File: src/rtl/fp29i_pkg.sv
// Shared FP29i field layout and FP16 packing constants for the FIR output stage.
package fp29i_pkg;

  localparam int S_W = 1;
  localparam int E_W = 6;
  localparam int M_W = 22;

  localparam int          FP16_BIAS    = 15;
  localparam int          FP16_EXP_MAX = 31;
  localparam logic [14:0] FP16_INF     = 15'h7C00;

  typedef struct packed {
    logic [S_W-1:0] s;
    logic [E_W-1:0] e;
    logic [M_W-1:0] m;
  } fp29i_t;

endpackage

File: src/rtl/fir_out_fp16_pack_lzc22.sv
// Combinational leading-zero counter for the 22-bit FP29i mantissa; returns 22 for zero.
module lzc22
  import fp29i_pkg::*;
(
  input  logic [M_W-1:0] m,
  output logic [4:0]     lz
);

  // Scanning upward lets the highest set bit have the final say.
  always_comb begin
    lz = 5'd22;
    for (int i = 0; i < M_W; i++) begin
      if (m[i]) lz = 5'(M_W - 1 - i);
    end
  end

endmodule

File: src/rtl/fir_out_fp16_pack.sv
// Converts FIR FP29i results to IEEE FP16 (RNE, flush-to-zero) and queues them
// behind a valid/ready output FIFO.
module fir_out_fp16_pack
  import fp29i_pkg::*;
#(
  parameter int EXP_BIAS   = 30,
  parameter int MAN_FRAC   = 20,
  parameter int FIFO_DEPTH = 4   // power of 2, >= 2
) (
  input  logic        clk,
  input  logic        rst_n,
  input  logic [28:0] din_29i,
  input  logic        valid_in,
  output logic [15:0] dout,
  output logic        dout_valid,
  input  logic        dout_ready,
  output logic        flag_ovf,
  output logic        flag_unf,
  output logic        overrun
);

  localparam int                PTR_W   = $clog2(FIFO_DEPTH);
  localparam logic [PTR_W:0]    PTR_ONE = (PTR_W + 1)'(1);
  localparam logic signed [7:0] EXP_OFS = 8'(FP16_BIAS - EXP_BIAS - MAN_FRAC);

  // P0: capture on the rising edge of valid_in
  logic   valid_d_reg;
  logic   p0_valid_reg;
  fp29i_t p0_reg;
  logic   capture;

  assign capture = valid_in & ~valid_d_reg;

  always_ff @(posedge clk or negedge rst_n) begin
    if (!rst_n) begin
      valid_d_reg  <= 1'b1;
      p0_valid_reg <= 1'b0;
      p0_reg       <= '0;
    end else begin
      valid_d_reg  <= valid_in;
      p0_valid_reg <= capture;
      if (capture) p0_reg <= din_29i;
    end
  end

  // P1: leading-zero count
  logic [4:0] lz_next;
  fp29i_t     p1_reg;
  logic [4:0] p1_lz_reg;
  logic       p1_valid_reg;

  lzc22 u_lzc (
    .m  (p0_reg.m),
    .lz (lz_next)
  );

  always_ff @(posedge clk or negedge rst_n) begin
    if (!rst_n) begin
      p1_reg       <= '0;
      p1_lz_reg    <= '0;
      p1_valid_reg <= 1'b0;
    end else begin
      p1_reg       <= p0_reg;
      p1_lz_reg    <= lz_next;
      p1_valid_reg <= p0_valid_reg;
    end
  end

  // P2: normalise; the leading one is implicit so only the 21 bits below it are kept
  logic [4:0]        p_next;
  logic [7:0]        exp_next;
  logic [20:0]       frac_next;
  logic              p2_s_reg;
  logic              p2_zero_reg;
  logic signed [7:0] p2_exp_reg;
  logic [20:0]       p2_frac_reg;
  logic              p2_valid_reg;

  assign p_next    = 5'(M_W - 1) - p1_lz_reg;
  assign exp_next  = {2'b00, p1_reg.e} + {3'b000, p_next} + EXP_OFS;
  assign frac_next = 21'(p1_reg.m << p1_lz_reg);

  always_ff @(posedge clk or negedge rst_n) begin
    if (!rst_n) begin
      p2_s_reg     <= 1'b0;
      p2_zero_reg  <= 1'b0;
      p2_exp_reg   <= '0;
      p2_frac_reg  <= '0;
      p2_valid_reg <= 1'b0;
    end else begin
      p2_s_reg     <= p1_reg.s;
      p2_zero_reg  <= (p1_lz_reg == 5'd22);
      p2_exp_reg   <= exp_next;
      p2_frac_reg  <= frac_next;
      p2_valid_reg <= p1_valid_reg;
    end
  end

  // P3: round-to-nearest-even and pack {unf, ovf, fp16}
  logic              g_bit, s_bit, inc;
  logic [10:0]       frac_sum;
  logic signed [7:0] exp_rnd;
  logic [17:0]       res_word;

  assign g_bit    = p2_frac_reg[10];
  assign s_bit    = |p2_frac_reg[9:0];
  assign inc      = g_bit & (s_bit | p2_frac_reg[11]);
  assign frac_sum = {1'b0, p2_frac_reg[20:11]} + {10'b0, inc};
  assign exp_rnd  = p2_exp_reg + {7'b0, frac_sum[10]};

  always_comb begin
    res_word = {2'b00, p2_s_reg, 15'h0};
    if (!p2_zero_reg) begin
      if (exp_rnd >= FP16_EXP_MAX)
        res_word = {2'b01, p2_s_reg, FP16_INF};
      else if (exp_rnd <= 0)
        res_word = {2'b10, p2_s_reg, 15'h0};
      else
        res_word = {2'b00, p2_s_reg, exp_rnd[4:0], frac_sum[9:0]};
    end
  end

  // Output FIFO; pointers carry an extra wrap bit to tell full from empty
  logic [PTR_W:0]                 wr_ptr_reg, rd_ptr_reg;
  logic [PTR_W-1:0]               wr_idx, rd_idx;
  logic [FIFO_DEPTH-1:0][17:0]    mem_rd;
  logic                           empty, full, pop, push, drop;
  logic [17:0]                    head;

  assign wr_idx = wr_ptr_reg[PTR_W-1:0];
  assign rd_idx = rd_ptr_reg[PTR_W-1:0];
  assign empty  = (wr_ptr_reg == rd_ptr_reg);
  assign full   = (wr_ptr_reg[PTR_W] != rd_ptr_reg[PTR_W]) && (wr_idx == rd_idx);
  assign pop    = ~empty & dout_ready;
  assign push   = p2_valid_reg & (~full | pop);
  assign drop   = p2_valid_reg & full & ~pop;

  for (genvar gi = 0; gi < FIFO_DEPTH; gi++) begin : g_mem
    logic [17:0] entry_reg;
    always_ff @(posedge clk or negedge rst_n) begin
      if (!rst_n)
        entry_reg <= '0;
      else if (push && wr_idx == PTR_W'(gi))
        entry_reg <= res_word;
    end
    assign mem_rd[gi] = entry_reg;
  end

  always_ff @(posedge clk or negedge rst_n) begin
    if (!rst_n) begin
      wr_ptr_reg <= '0;
      rd_ptr_reg <= '0;
      overrun    <= 1'b0;
    end else begin
      if (push) wr_ptr_reg <= wr_ptr_reg + PTR_ONE;
      if (pop)  rd_ptr_reg <= rd_ptr_reg + PTR_ONE;
      if (drop) overrun    <= 1'b1;
    end
  end

  assign head       = mem_rd[rd_idx];
  assign dout       = head[15:0];
  assign flag_ovf   = head[16];
  assign flag_unf   = head[17];
  assign dout_valid = ~empty;

endmodule

File: config.mk
export PLATFORM = asap7
export DESIGN_NAME = fir_out_fp16_pack
export DESIGN_NICKNAME = d
export VERILOG_FILES = /design/src/rtl/fp29i_pkg.sv /design/src/rtl/fir_out_fp16_pack_lzc22.sv /design/src/rtl/fir_out_fp16_pack.sv
export SDC_FILE = /design/constraint.sdc
export NUM_CORES = 1
export LEC_CHECK = 0
export ABC_AREA = 1
export BUFFER_PORTS_ARGS = -buffer_cell BUFx3_ASAP7_75t_R
export CAP_MARGIN = 40
export CORE_MARGIN = 1
export CORE_UTILIZATION = 56
export CORNER = BC
export CTS_CLUSTER_DIAMETER = 15
export DETAILED_ROUTE_END_ITERATION = 12
export PLACE_DENSITY = 0.79
export SETUP_SLACK_MARGIN = 10.0
export SYNTH_ARGS = -nofsm -noshare
export SYNTH_HDL_FRONTEND = slang
export SYNTH_SLANG_ARGS = --single-unit
File: constraint.sdc
# times in ps, capacitances in fF
create_clock -name clk -period 277 [get_ports clk]
set_input_delay 55.4 -clock clk [delete_from_list [all_inputs] [get_ports clk]]
set_output_delay 55.4 -clock clk [all_outputs]
set_load 0.5 [all_outputs]
### Word-level counts from Yosys, hierarchy flattened

Index checks and enable logic that the tools add are counted.

| cells by class | value |
|---|---|
| add/sub/neg operators | 7 |
| $lt $le $gt $ge | 3 |
| eq/ne operators | 7 |
| shift operators | 1 |
| multiplexer cells | 27 |
| bitwise logic cells | 12 |
| reduce and logical (&&, ||, !) cells | 7 |

Operator list:

| kind | number |
|---|---|
| 2-to-1 mux 5 bit | 16 |
| 2-to-1 mux 18 bit | 4 |
| binary-select mux 18 bit (select 2 bit) | 1 |
| << shifter 22 x 5 -> 21 bit | 1 |
| 2-to-1 mux 3 bit | 4 |
| adder 10 x 1 -> 11 bit | 1 |
| OR reduction 10 bit | 1 |
| adder 7 x 8 -> 8 bit (second input constant) | 1 |
| adder 8 x 1 -> 8 bit | 1 |
| greater-or-equal comparator 8 x 6 -> 1 bit (second input constant) | 1 |
| less-or-equal comparator 8 x 1 -> 1 bit (second input constant) | 1 |
| adder 6 x 5 -> 7 bit | 1 |
| adder 3 x 1 -> 3 bit (second input constant) | 2 |
| bitwise AND 1 bit | 6 |
| equality test 5 bit (second input constant) | 1 |
| logical AND 1 bit | 5 |
| subtractor 5 bit (first input constant) | 1 |
| equality test 2 bit (second input constant) | 2 |
| 2-to-1 mux 2 bit | 2 |
| NOT 1 bit | 4 |
| equality test 3 bit | 1 |
| less-than comparator 2 x 3 -> 1 bit (second input constant) | 1 |
| equality test 2 x 1 -> 1 bit (second input constant) | 1 |
| equality test 2 bit | 1 |
| other kinds (3) | 4 |

| word-level totals | value |
|---|---|
| register bits | 177 |
| input port bits | 33 |

### Depth between registers and ports, before layout

Gate-level depths: netlist (run 1).

| depth | value |
|---|---|
| depth after elaboration | 22 |
| gate-level depth with buffers | 13 |
| mapped depth without buffers | 13 |

### Modules after synthesis

A second synthesis (run 1) with hierarchy kept.

| unflattened totals | value |
|---|---|
| cells, all modules | 962 |
| area total of the unflattened synthesis | 137.358 um2 |

By module, submodules not included:

| module | times used | cells each | area an instance (um2) |
|---|---|---|---|
| fir_out_fp16_pack | 1 | 909 | 132.795 |
| lzc22 | 1 | 53 | 4.564 |

### Worst setup path before layout (run 1)

No wires, ideal clock.

| path | value |
|---|---|
| path kind | register -> register |
| start point | register p2_frac_reg[11] |
| end point | register g_mem[1].entry_reg[1] |
| library setup time | 15.2 ps |
| data arrival time | 266.6 ps |
| setup slack | -4.8 ps |
| stages on the path, launching flop included | 13 |
| period minus slack after synthesis | 281.8 ps |
| cell sequence | DFFASRHQNx1 NOR2x2 NAND3x2 NOR3x2 NAND2x2 NOR2x2 NAND3x1 XOR2x1 NOR2x1 AOI21x1 BUFx12f NAND3x2 AOI21x1 |

| on the way | value |
|---|---|
| cells in the longest elaborated chain, start to end | 8 |
| elaborated cells between the ends (all ways) | 9 |
| classes of those cells | add/sub (2); order compare (2); mux (3); bitwise (2) |

RTL lines:

| what | line | source |
|---|---|---|
| from (decl) | fir_out_fp16_pack.sv:76 | `logic [20:0] p2_frac_reg;` |
| from (signal assigned) | fir_out_fp16_pack.sv:94 | `p2_frac_reg <= frac_next;` |
| OR 1 bit | fir_out_fp16_pack.sv:107 | `assign inc = g_bit & (s_bit \| p2_frac_reg[11]);` |
| bitwise AND 1 bit | fir_out_fp16_pack.sv:107 |  |
| adder 10 x 1 -> 11 bit * | fir_out_fp16_pack.sv:108 | `assign frac_sum = {1'b0, p2_frac_reg[20:11]} + {10'b0, inc};` |
| adder 8 x 1 -> 8 bit | fir_out_fp16_pack.sv:109 | `assign exp_rnd = p2_exp_reg + {7'b0, frac_sum[10]};` |
| less-or-equal comparator 8 x 1 -> 1 bit | fir_out_fp16_pack.sv:116 | `else if (exp_rnd <= 0)` |
| 2-to-1 mux 18 bit | fir_out_fp16_pack.sv:116 |  |
| 2-to-1 mux 18 bit * | fir_out_fp16_pack.sv:114 | `if (exp_rnd >= FP16_EXP_MAX)` |
| 2-to-1 mux 18 bit * | fir_out_fp16_pack.sv:113 | `if (!p2_zero_reg) begin` |
| to (signal assigned) | fir_out_fp16_pack.sv:144 | `entry_reg <= res_word;` |
| to (decl) | fir_out_fp16_pack.sv:139 | `logic [17:0] entry_reg;` |

Mark *: on every way between the ends. The rest lies on a longest branch, timed or not.
A chain may end at the register's enable or synchronous reset.

### Worst setup path after layout (run 1)

| path | value |
|---|---|
| start point | register rd_ptr_reg[0] |
| end point | output dout[9] |

| on the way | value |
|---|---|
| cells in the longest elaborated chain, start to end | 2 |

RTL lines:

| what | line | source |
|---|---|---|
| from (decl) | fir_out_fp16_pack.sv:124 | `logic [PTR_W:0] wr_ptr_reg, rd_ptr_reg;` |
| from (signal assigned) | fir_out_fp16_pack.sv:156 | `if (pop) rd_ptr_reg <= rd_ptr_reg + PTR_ONE;` |
| binary-select mux 18 bit (select 2 bit) | fir_out_fp16_pack.sv:161 | `assign head = mem_rd[rd_idx];` |
| 2-to-1 mux 18 bit (not written as such) | fir_out_fp16_pack.sv:161 |  |
| to (decl) | fir_out_fp16_pack.sv:14 | `output logic [15:0] dout,` |

No other way between the ends. The select of a mux whose other input is x is not followed.

==> results of run 1 <==
==> what timing repair did <==
| action | in CTS | in global routing |
|---|---|---|
| hold endpoints to repair | 1 | 28 |
| pin swaps | 11 | 15 |
| cloned | 4 | 5 |
| hold buffers | 2 | 28 |
| gates resized for setup | 19 | 24 |
| setup endpoints to repair | 82 | 83 |
| setup buffers | 17 | 4 |
==> worst register-to-register path: stages, from the launching register on <==
cell         delay [ps]
DFFASRHQNx1          48
NOR2x2               16
NAND3x2              15
NOR3x2               16
NAND2x2              15
NOR2x2               13
BUFx6f               17
NAND2x2              10
XOR2x1               21
NOR3x1               15
AOI21x1              11
BUFx6f               16
BUFx3                19
NAND3x2              14
AOI21x1              10
==> cell families (layout without fill, tap and decap cells) <==
logic type / after synthesis / in the layout
compound gates: 254 / 254
xor+xnor: 26 / 26
fa+ha+maj: 4 / 4
buf+inv: 192 / 340
flops: 175 / 175
other cells: 1 / 175
simple gates: 267 / 268
==> routing by layer <==
| metal | GRT usage, % | vias to the layer above | part of all wire, % |
|---|---|---|---|
| M7 | 0 | - | 0 |
| M6 | 0 | 0 | 0 |
| M4 | 2.09 | 39 | 9.0 |
| M1 | - | 3374 | - |
| M3 | 20.9 | 463 | 56 |
| M2 | 20.9 | 4899 | 33 |
| M5 | 2.16 | 0 | 1.9 |
==> synthesized netlist by cell type, drive strengths merged (3+ instances only) <==
cell and n:
XOR2 21, AO21 75, OAI21 11, AND2 37, OA21 44, AO32 11, NAND2 34, AO22 5
AND3 15, AO221 21, XNOR2 5, AND4 6, NOR2 152, INV 151, OR4 3, BUF 41
AOI21 83, NAND3 16, DFFASRHQN 175, FA 3
==> report_power, final <==
group          switching (W)  internal [W]  total (W)
logic                0.00122       0.00116    0.00238
clock network       0.000393      0.000384   0.000776
registers           0.000179       0.00136    0.00153
==> worst max path at each step <==
stage	slack, ps	endpoint
after global placement	-0.6	g_mem[3].entry_reg[3]
after floorplan	-5	g_mem[1].entry_reg[1]
after detailed placement	-7	g_mem[3].entry_reg[1]
after global routing	-7	g_mem[2].entry_reg[9]
after CTS	6	g_mem[1].entry_reg[1]
final	-0.2	dout[9]
==> area by class of cell <==
class | count | area, um2
flip-flops and latches | 175 | 66.3
inverters | 151 | 6.75
tie cells | 175 | 7.65
well taps | 114 | 3.32
clock inverters | 13 | 2.08
multi-input cells | 552 | 60.3
fillers | 1133 | 74.4
clock buffers | 19 | 3.51
repair buffers | 157 | 15.0
==> metrics by stage <==
stage	instances	total power [W]	hold WS, ps
floorplan	1093	0.00331	29.6
global placement	1264	0.00370	30.9
detailed placement	1264	0.00373	31.1
CTS	1319	0.00460	0.820
global route	1356	0.00484	0.0105
finish	1356	0.00469	2.01
==> flow_summary.json, run 1 <==
{
  "status": "finished with violations",
  "violations": "setup timing",
  "die_h_um": 17.6,
  "slew_headroom_pct": 63.2,
  "syn_inst": 919,
  "crit_required_ps": 222,
  "largest_reg_flops": 72,
  "fp-row-count": 57,
  "rsz0062_at_grt": "yes",
  "die_width_um": 17.6,
  "synth_compound_area_share_pct": 20.3,
  "max_cap_violations": 0,
  "synth_top_cell_by_area": "DFFASRHQNx1",
  "m4_length_um": 217,
  "crit_family": "buffers and inverters",
  "yosys_warnings": 1,
  "cp-end-kind": "output pin",
  "cts_tree": "built",
  "hpwl_mm": 1.70,
  "dr.first_iter.drc_count": 162,
  "drive_gt1_share_pct": 26.4,
  "clk_pin_slew_ps": 17,
  "worst_ep_arrival_time_ps": 222,
  "maxSlewViolCount": 0,
  "crit_type": "reg -> out",
  "antenna_left": 0,
  "tns_ps": -0.159,
  "cts_buffers": 17,
  "grt_pass1_vias": 7988,
  "m3_length_mm": 1.35,
  "fp.coreArea_um2": 239,
  "cp_slowest_cell": "DFFASRHQNx1",
  "synthAdderAreaFrac_pct": 0.547,
  "wl_per_cell_um": 1.78,
  "gp_congestion": 0.599,
  "cp_max_fo": 5,
  "final-hold-violation-count": 0,
  "path_depth": 6,
  "nNetsFinal": 1265,
  "p_per_area_nw_per_um2": 28400,
  "detail_route.vias_per_cell": 6.47,
  "finalWorstPathRequiredPeriod_ps": 277,
  "ios": 53,
  "dieArea_um2": 309,
  "synth_comb_area_leader": "compound AO/OA/AOI/OAI gates",
  "synthArstFlopShare_pct": 100,
  "clock-root-buffer": "BUFx4",
  "drc": 0,
  "initial_core_util_pct": 56.8,
  "ir_drop_mv": 13.4,
  "grt_start_max_net_pins": 48,
  "ys_types": 37,
  "start_kind": "register",
  "grt.overflow.total": 0,
  "clock_path_buffers": 2,
  "final_core_util_pct": 68.9,
  "r2r_slack_ps": 3,
  "gr-usage-all-layers_pct": 9.43,
  "grt_pass1_wl_mm": 3.75,
  "r2r_end": "g_mem[1].entry_reg[2]",
  "period_share_pct": 100,
  "clock_latency_ps": 66,
  "diodes": 0,
  "io_buffers": 52,
  "r2r_start": "p2_frac_reg[10]",
  "crit_chain": "BUFx6f, BUFx12f, NOR2x2, BUFx6f, AO221x1, BUFx3",
  "setup_violations": 1,
  "max_freq_mhz": 3610,
  "synth_flop_cell": "DFFASRHQNx1",
  "setup_ws_ps": -0.159,
  "area_growth_pct": 21.4,
  "synth-xor-area-share_pct": 3.11,
  "critPathMaxStageDelay_ps": 46,
  "finalClockSkew_ps": 7.72,
  "via_count": 8775,
  "drt-pass1-iter-count": 4,
  "final_area_um2": 165,
  "reg2reg_depth": 14,
  "cts.sinks": 175,
  "ys_seq_elements": 175,
  "mostFrequentLayoutCells": "DFFASRHQNx1, TIEHIx1, INVx1",
  "synth_area_leaders": "DFFASRHQNx1, NOR2x1, AOI21x1, AO21x1, INVx1",
  "pre_cts_ws_ps": -6.76,
  "avgSynthCellArea_um2": 0.148,
  "path_common_cell": "BUFx6f",
  "wirelength_mm": 2.42,
  "path_buf_inv": 4,
  "wl_m2_um": 806,
  "h-tree-depth": 4,
  "syn_area_um2": 136,
  "placed_cell_area_um2": 153,
  "cp-startpoint": "rd_ptr_reg[0]",
  "hold_class": "in -> async",
  "ys_seq_area_share_pct": 48.8,
  "synth_simple_gate_area_share_pct": 19.9,
  "tightest_slew_ps": 118,
  "synth_top_area_share_pct": 48.8,
  "leakagePower_nw": 79.0
}
Note: power is estimated with default switching activity, not from simulation.
==> run 2: changes to the inputs <==
--- a/config.mk
+++ b/config.mk
@@ -5,7 +5,6 @@
 export SDC_FILE = /design/constraint.sdc
 export NUM_CORES = 1
 export LEC_CHECK = 0
-export ABC_AREA = 1
 export BUFFER_PORTS_ARGS = -buffer_cell BUFx3_ASAP7_75t_R
 export CAP_MARGIN = 40
 export CORE_MARGIN = 1
==> run 2 against run 1 <==
  * The run now ends clean
  * Largest cell class unchanged
  * Register-to-register slack gained 9 ps
  * Critical path depth unchanged
  * Global-route usage decreased by 0.41 points
  * Area after synthesis fell by 1.2%
  * Fmax up 3.9%
  * Sequential share of layout area grew 2.2 points
  * Largest power group unchanged
  * Critical path type unchanged
==> flow_summary.json, run 2 <==
{
  "synth_area_leaders": "DFFASRHQNx1, AO21x1, NAND2x1, OA211x2, OAI22x1",
  "nNetsFinal": 1179,
  "slew_headroom_pct": 68.3,
  "cts_buffers": 17,
  "r2r_slack_ps": 12,
  "r2r_start": "rd_ptr_reg[1]",
  "fp-row-count": 57,
  "pwr-share-comb_pct": 45.5,
  "area_growth_pct": 16.5,
  "wl_m2_um": 799,
  "syn_inst": 898,
  "grt.overflow.total": 0,
  "drt-pass1-iter-count": 4,
  "synthArstFlopShare_pct": 100,
  "m3_length_mm": 1.20,
  "clock_path_buffers": 2,
  "p_per_area_nw_per_um2": 28100,
  "pwr-share-seq_pct": 35.6,
  "ys_types": 36,
  "hold_ws_ps": 3.83,
  "clock_latency_ps": 63,
  "hp-start": "din_29i[24]",
  "clock-root-buffer": "BUFx4",
  "m4_length_um": 198,
  "initial_core_util_pct": 56.5,
  "detail_route.vias_per_cell": 6.74,
  "max_cap_violations": 0,
  "cts.sinks": 175,
  "period_share_pct": 96.3,
  "cp-end-kind": "output pin",
  "power_switching_w": 0.00157,
  "worst_ep_arrival_time_ps": 211,
  "synth_top_cell_by_area": "DFFASRHQNx1",
  "io_buffers": 52,
  "clk_pin_slew_ps": 15,
  "power_frac_clock_pct": 18.9,
  "intPower_w": 0.00282,
  "die_h_um": 17.5,
  "ios": 53,
  "gp_congestion": 0.563,
  "grt_pass1_vias": 7792,
  "max_freq_mhz": 3750,
  "start_kind": "register",
  "wirelength_mm": 2.23,
  "yosys_warnings": 1,
  "syn_area_um2": 134,
  "tns_ps": 0,
  "dr.first_iter.drc_count": 236,
  "dieArea_um2": 306,
  "drc": 0,
  "hpwl_mm": 1.62,
  "largest_reg_flops": 72,
  "yosys-top-cells-count": "DFFASRHQNx1, INVx1, AO21x1",
  "setup_ws_ps": 10.3,
  "r2r_end": "g_mem[2].entry_reg[6]",
  "diodes": 0,
  "mostFrequentLayoutCells": "DFFASRHQNx1, TIEHIx1, INVx1",
  "yosys.cell_count.top_type": "DFFASRHQNx1",
  "leakagePower_nw": 76.6,
  "finalClockSkew_ps": 4.97,
  "setup_violations": 0,
  "h-tree-depth": 4,
  "min_path_cells": 2,
  "crit_required_ps": 222,
  "gr-usage-all-layers_pct": 9.02,
  "cts_tree": "built",
  "antenna_left": 0,
  "synth_flop_cell": "DFFASRHQNx1",
  "wl_per_cell_um": 1.75,
  "ys_seq_area_share_pct": 49.4,
  "fp.coreArea_um2": 238,
  "final_core_util_pct": 65.9,
  "power_switching_share_pct": 35.7,
  "rsz0062_at_grt": "yes",
  "synth_top_area_share_pct": 49.4,
  "grt_pass1_wl_mm": 3.64,
  "via_count": 8554,
  "crit_type": "reg -> out",
  "maxSlewViolCount": 0,
  "grt_start_max_net_pins": 57,
  "min_to": "p0_reg[24]",
  "drive_gt1_share_pct": 29.8,
  "hold_class": "in -> reg",
  "final.fill_count": 1205,
  "pre_cts_ws_ps": 11.7,
  "finalWorstPathRequiredPeriod_ps": 267,
  "avgSynthCellArea_um2": 0.150,
  "status": "finished, final reports clean",
  "final-hold-violation-count": 0,
  "reg2reg_depth": 9,
  "cp_max_fo": 8,
  "die_width_um": 17.5,
  "tightest_slew_ps": 101,
  "ir_drop_mv": 10.3,
  "ys_seq_elements": 175
}
-- run 2: cell count changes in the layout (fill, tap and decap cells not counted), sizes merged, moves of 21 or more --
cell and delta:
NOR2 -107, OR2 +28, OAI22 +31, AO221 -21, OA211 +58, NAND2 +47
BUF -48, OR3 +31, AOI21 -68, INV -54
-- run 2: worst max path at each step --
stage	startpoint	endpoint	slack, ps	cells after the start
6_report	rd_ptr_reg[1]	dout_valid	10	6
5_1_grt	rd_ptr_reg[1]	dout[1]	3	6
4_1_cts	rd_ptr_reg[1]	dout[13]	11	6
3_5_place_dp	p2_frac_reg[11]	g_mem[2].entry_reg[3]	12	7
3_3_place_gp	p2_frac_reg[11]	g_mem[3].entry_reg[3]	14	7
2_1_floorplan	p1_lz_reg[1]	p2_exp_reg[5]	13	10
-- run 2: worst max-delay path: stages, from the launching register on --
cell         delay [ps]
DFFASRHQNx1          44
BUFx6f               19
BUFx3                16
XNOR2x2              25
NAND2x1               9
OR2x2                18
BUFx3                13
-- run 2: cell families (layout without fill, tap and decap cells) --
logic type / Yosys count / after routing / share of synthesized area (%)
AO/OA/AOI/OAI: 276 / 276 / 22.7
XOR/XNOR: 25 / 25 / 2.98
adder cells (fa/ha/maj): 3 / 3 / 0.456
buffers and inverters: 151 / 235 / 6.54
flip-flops: 175 / 175 / 49.4
other: 1 / 175 / 0.0326
AND/OR/NAND/NOR: 267 / 267 / 17.9
-- run 2: stage by stage --
stage / instance area, um2 / instances / power (W)
detailed placement: 149 / 1216 / 0.00349
global placement: 149 / 1216 / 0.00347
CTS: 155 / 1255 / 0.00436
floorplan: 142 / 1072 / 0.00320
finish: 157 / 1270 / 0.00439
global route: 157 / 1270 / 0.00454
-- run 2: power groups by stage --
stage	sequential (W)	clock (W)	combinational, W
2_1_floorplan	0.00155	0	0.00165
3_3_place_gp	0.00158	0	0.00189
3_5_place_dp	0.00159	0	0.00191
4_1_cts	0.00156	0.000837	0.00196
5_1_grt	0.00158	0.000868	0.00209
6_report	0.00157	0.000828	0.00200
-- run 2: cell type report --
class	count	area, um2	area share, %
tie cells	175	7.65	4.89
well taps	114	3.32	2.12
clock inverters	9	1.05	0.671
flip-flops and latches	175	66.3	42.4
clock buffers	23	4.43	2.83
repair buffers	105	10.1	6.46
inverters	98	4.36	2.79
multi-input cells	571	59.3	37.9
-- run 2: what timing repair did --
item,4_1_cts,5_1_grt
gates cloned,1,3
resized for setup,14,10
setup buffers,4,0
pin swaps,1,2
endpoints found under the hold margin,2,12
endpoints found under the setup margin,32,23
hold buffers,2,12
-- run 2: per-layer routing --
metal  share of wire (%)  track usage [%]
M6                     0                0
M3                    54             19.3
M7                     0                0
M2                    36             20.7
M5                   1.3             1.85
M4                   8.9             2.23
==> run 3: changes to the inputs <==
--- a/config.mk
+++ b/config.mk
@@ -12,7 +12,7 @@
 export CORNER = BC
 export CTS_CLUSTER_DIAMETER = 15
 export DETAILED_ROUTE_END_ITERATION = 12
-export PLACE_DENSITY = 0.79
+export PLACE_DENSITY = 0.9
 export SETUP_SLACK_MARGIN = 10.0
 export SYNTH_ARGS = -nofsm -noshare
 export SYNTH_HDL_FRONTEND = slang
==> run 3 against run 2 <==
  * Global-route usage increased by 0.076 points
  * Worst setup slack got worse by 0.61 ps
  * Count of clock-buffer cells in the layout decreased by 4
  * Utilization rose by 0.76 points
  * Cell count is 1.6% higher
  * Critical path depth stayed put
  * Critical path type unchanged
  * Critical endpoint is now dout[5]
  * Largest power group unchanged
  * Highest routed layer unchanged
==> flow_summary.json, run 3 (same netlist as run 2, synthesis figures left out) <==
{
  "fp.coreArea_um2": 238,
  "die_width_um": 17.5,
  "r2r_end": "g_mem[1].entry_reg[1]",
  "drive_gt1_share_pct": 30.8,
  "mostFrequentLayoutCells": "DFFASRHQNx1, TIEHIx1, INVx1",
  "hold_class": "in -> reg",
  "reg2reg_depth": 9,
  "clock_path_buffers": 2,
  "cts.sinks": 175,
  "crit_type": "reg -> out",
  "largest_reg_flops": 72,
  "p_per_area_nw_per_um2": 27800,
  "ios": 53,
  "grt_pass1_wl_mm": 3.66,
  "cp_max_fo": 21,
  "drc": 0,
  "drt-pass1-iter-count": 4,
  "nNetsFinal": 1200,
  "die_h_um": 17.5,
  "wirelength_mm": 2.27,
  "diodes": 0,
  "worst_ep_arrival_time_ps": 212,
  "start_kind": "register",
  "h-tree-depth": 4,
  "io_buffers": 52,
  "wl_per_cell_um": 1.76,
  "cp-end-kind": "output pin",
  "gp_congestion": 0.564,
  "hp-start": "dout_ready",
  "grt.overflow.total": 0,
  "via_count": 8794,
  "r2r_start": "rd_ptr_reg[1]",
  "tightest_slew_ps": 126,
  "maxSlewViolCount": 0,
  "detail_route.vias_per_cell": 6.82,
  "status": "finished, final reports clean",
  "fp-row-count": 57,
  "slew_headroom_pct": 60.7,
  "dr.first_iter.drc_count": 247,
  "clock-root-buffer": "BUFx4",
  "grt_start_max_net_pins": 65,
  "r2r_slack_ps": 17,
  "hpwl_mm": 1.64,
  "cts_tree": "built",
  "max_freq_mhz": 3740,
  "area_growth_pct": 17.8,
  "ir_drop_mv": 14.7,
  "cts_buffers": 17,
  "finalClockSkew_ps": 5.36,
  "max_cap_violations": 0,
  "period_share_pct": 96.5,
  "leakagePower_nw": 77.3,
  "gr-usage-all-layers_pct": 9.09,
  "final.fill_count": 1031,
  "min_path_cells": 3,
  "grt_pass1_vias": 7913,
  "initial_core_util_pct": 56.5,
  "finalWorstPathRequiredPeriod_ps": 267,
  "final-hold-violation-count": 0,
  "antenna_left": 0,
  "tns_ps": 0,
  "clk_pin_slew_ps": 14,
  "rsz0062_at_grt": "yes",
  "crit_required_ps": 222,
  "dieArea_um2": 306,
  "finalPower_w": 0.00441,
  "min_to": "rd_ptr_reg[0]",
  "clock_latency_ps": 64,
  "setup_violations": 0
}
-- run 3: cell count changes in the layout (fill, tap and decap cells not counted), moves of 3 or more --
cell	delta
BUFx2	+17
BUFx6f	-3
BUFx8	-3
BUFx3	+6
-- run 3: area by class of cell --
type	count	area (um2)	share of cell area [%]
multi-input cells	571	59.2	37.4
flip-flops and latches	175	66.3	41.9
clock inverters	12	1.81	1.14
tie cells	175	7.65	4.83
inverters	98	4.34	2.74
well taps	114	3.32	2.10
repair buffers	126	11.8	7.47
clock buffers	19	3.83	2.42
-- run 3: worst max path at each step --
stage	startpoint	cells past startpoint	end
final	rd_ptr_reg[1]	6	dout[5]
after CTS	rd_ptr_reg[1]	6	dout[13]
after detailed placement	p2_frac_reg[12]	7	g_mem[1].entry_reg[9]
after floorplan	p1_lz_reg[1]	10	p2_exp_reg[5]
after global routing	rd_ptr_reg[1]	6	dout[13]
after global placement	p2_frac_reg[12]	7	g_mem[1].entry_reg[9]
-- run 3: per-layer routing --
metal / GRT usage [%] / vias to the layer above / wire, um
M7: 0 / - / 0
M5: 1.69 / 0 / 31
M3: 20.1 / 530 / 1260
M2: 19.6 / 4836 / 737
M4: 2.91 / 39 / 241
M6: 0 / 0 / 0
M1: - / 3389 / -
-- run 3: repair_timing --
action                                  in CTS  in global routing
resized for setup                           15                  4
cloned                                       1                  1
hold buffers                                 2                 30
endpoints found under the setup margin      18                 34
setup buffers                                4                  6
pin swaps                                    0                  1
endpoints found under the hold margin        1                 30
-- run 3: through the flow --
stage	hold slack [ps]	setup slack [ps]	utilization (%)	area [um2]	cells
global placement	31.4	23.4	62.6	149	1215
global route	1.22	3.67	66.6	158	1290
floorplan	29.6	13.5	-	142	1072
CTS	0.463	8.97	65.3	155	1253
finish	5.73	9.68	66.6	158	1290
detailed placement	31.9	19.2	62.6	149	1215
-- run 3: report_power, final --
group	switching [W]	internal, W
clock	0.000385	0.000421
sequential	0.000275	0.00129
combinational	0.000941	0.00109
total	0.00160	0.00281
-- run 3: critical path, stage by stage, from the launching register on --
cell	delay, ps
DFFASRHQNx1	43
BUFx6f	18
BUFx12f	17
NAND2x1	8
OA211x2	25
AO21x1	16
BUFx3	12
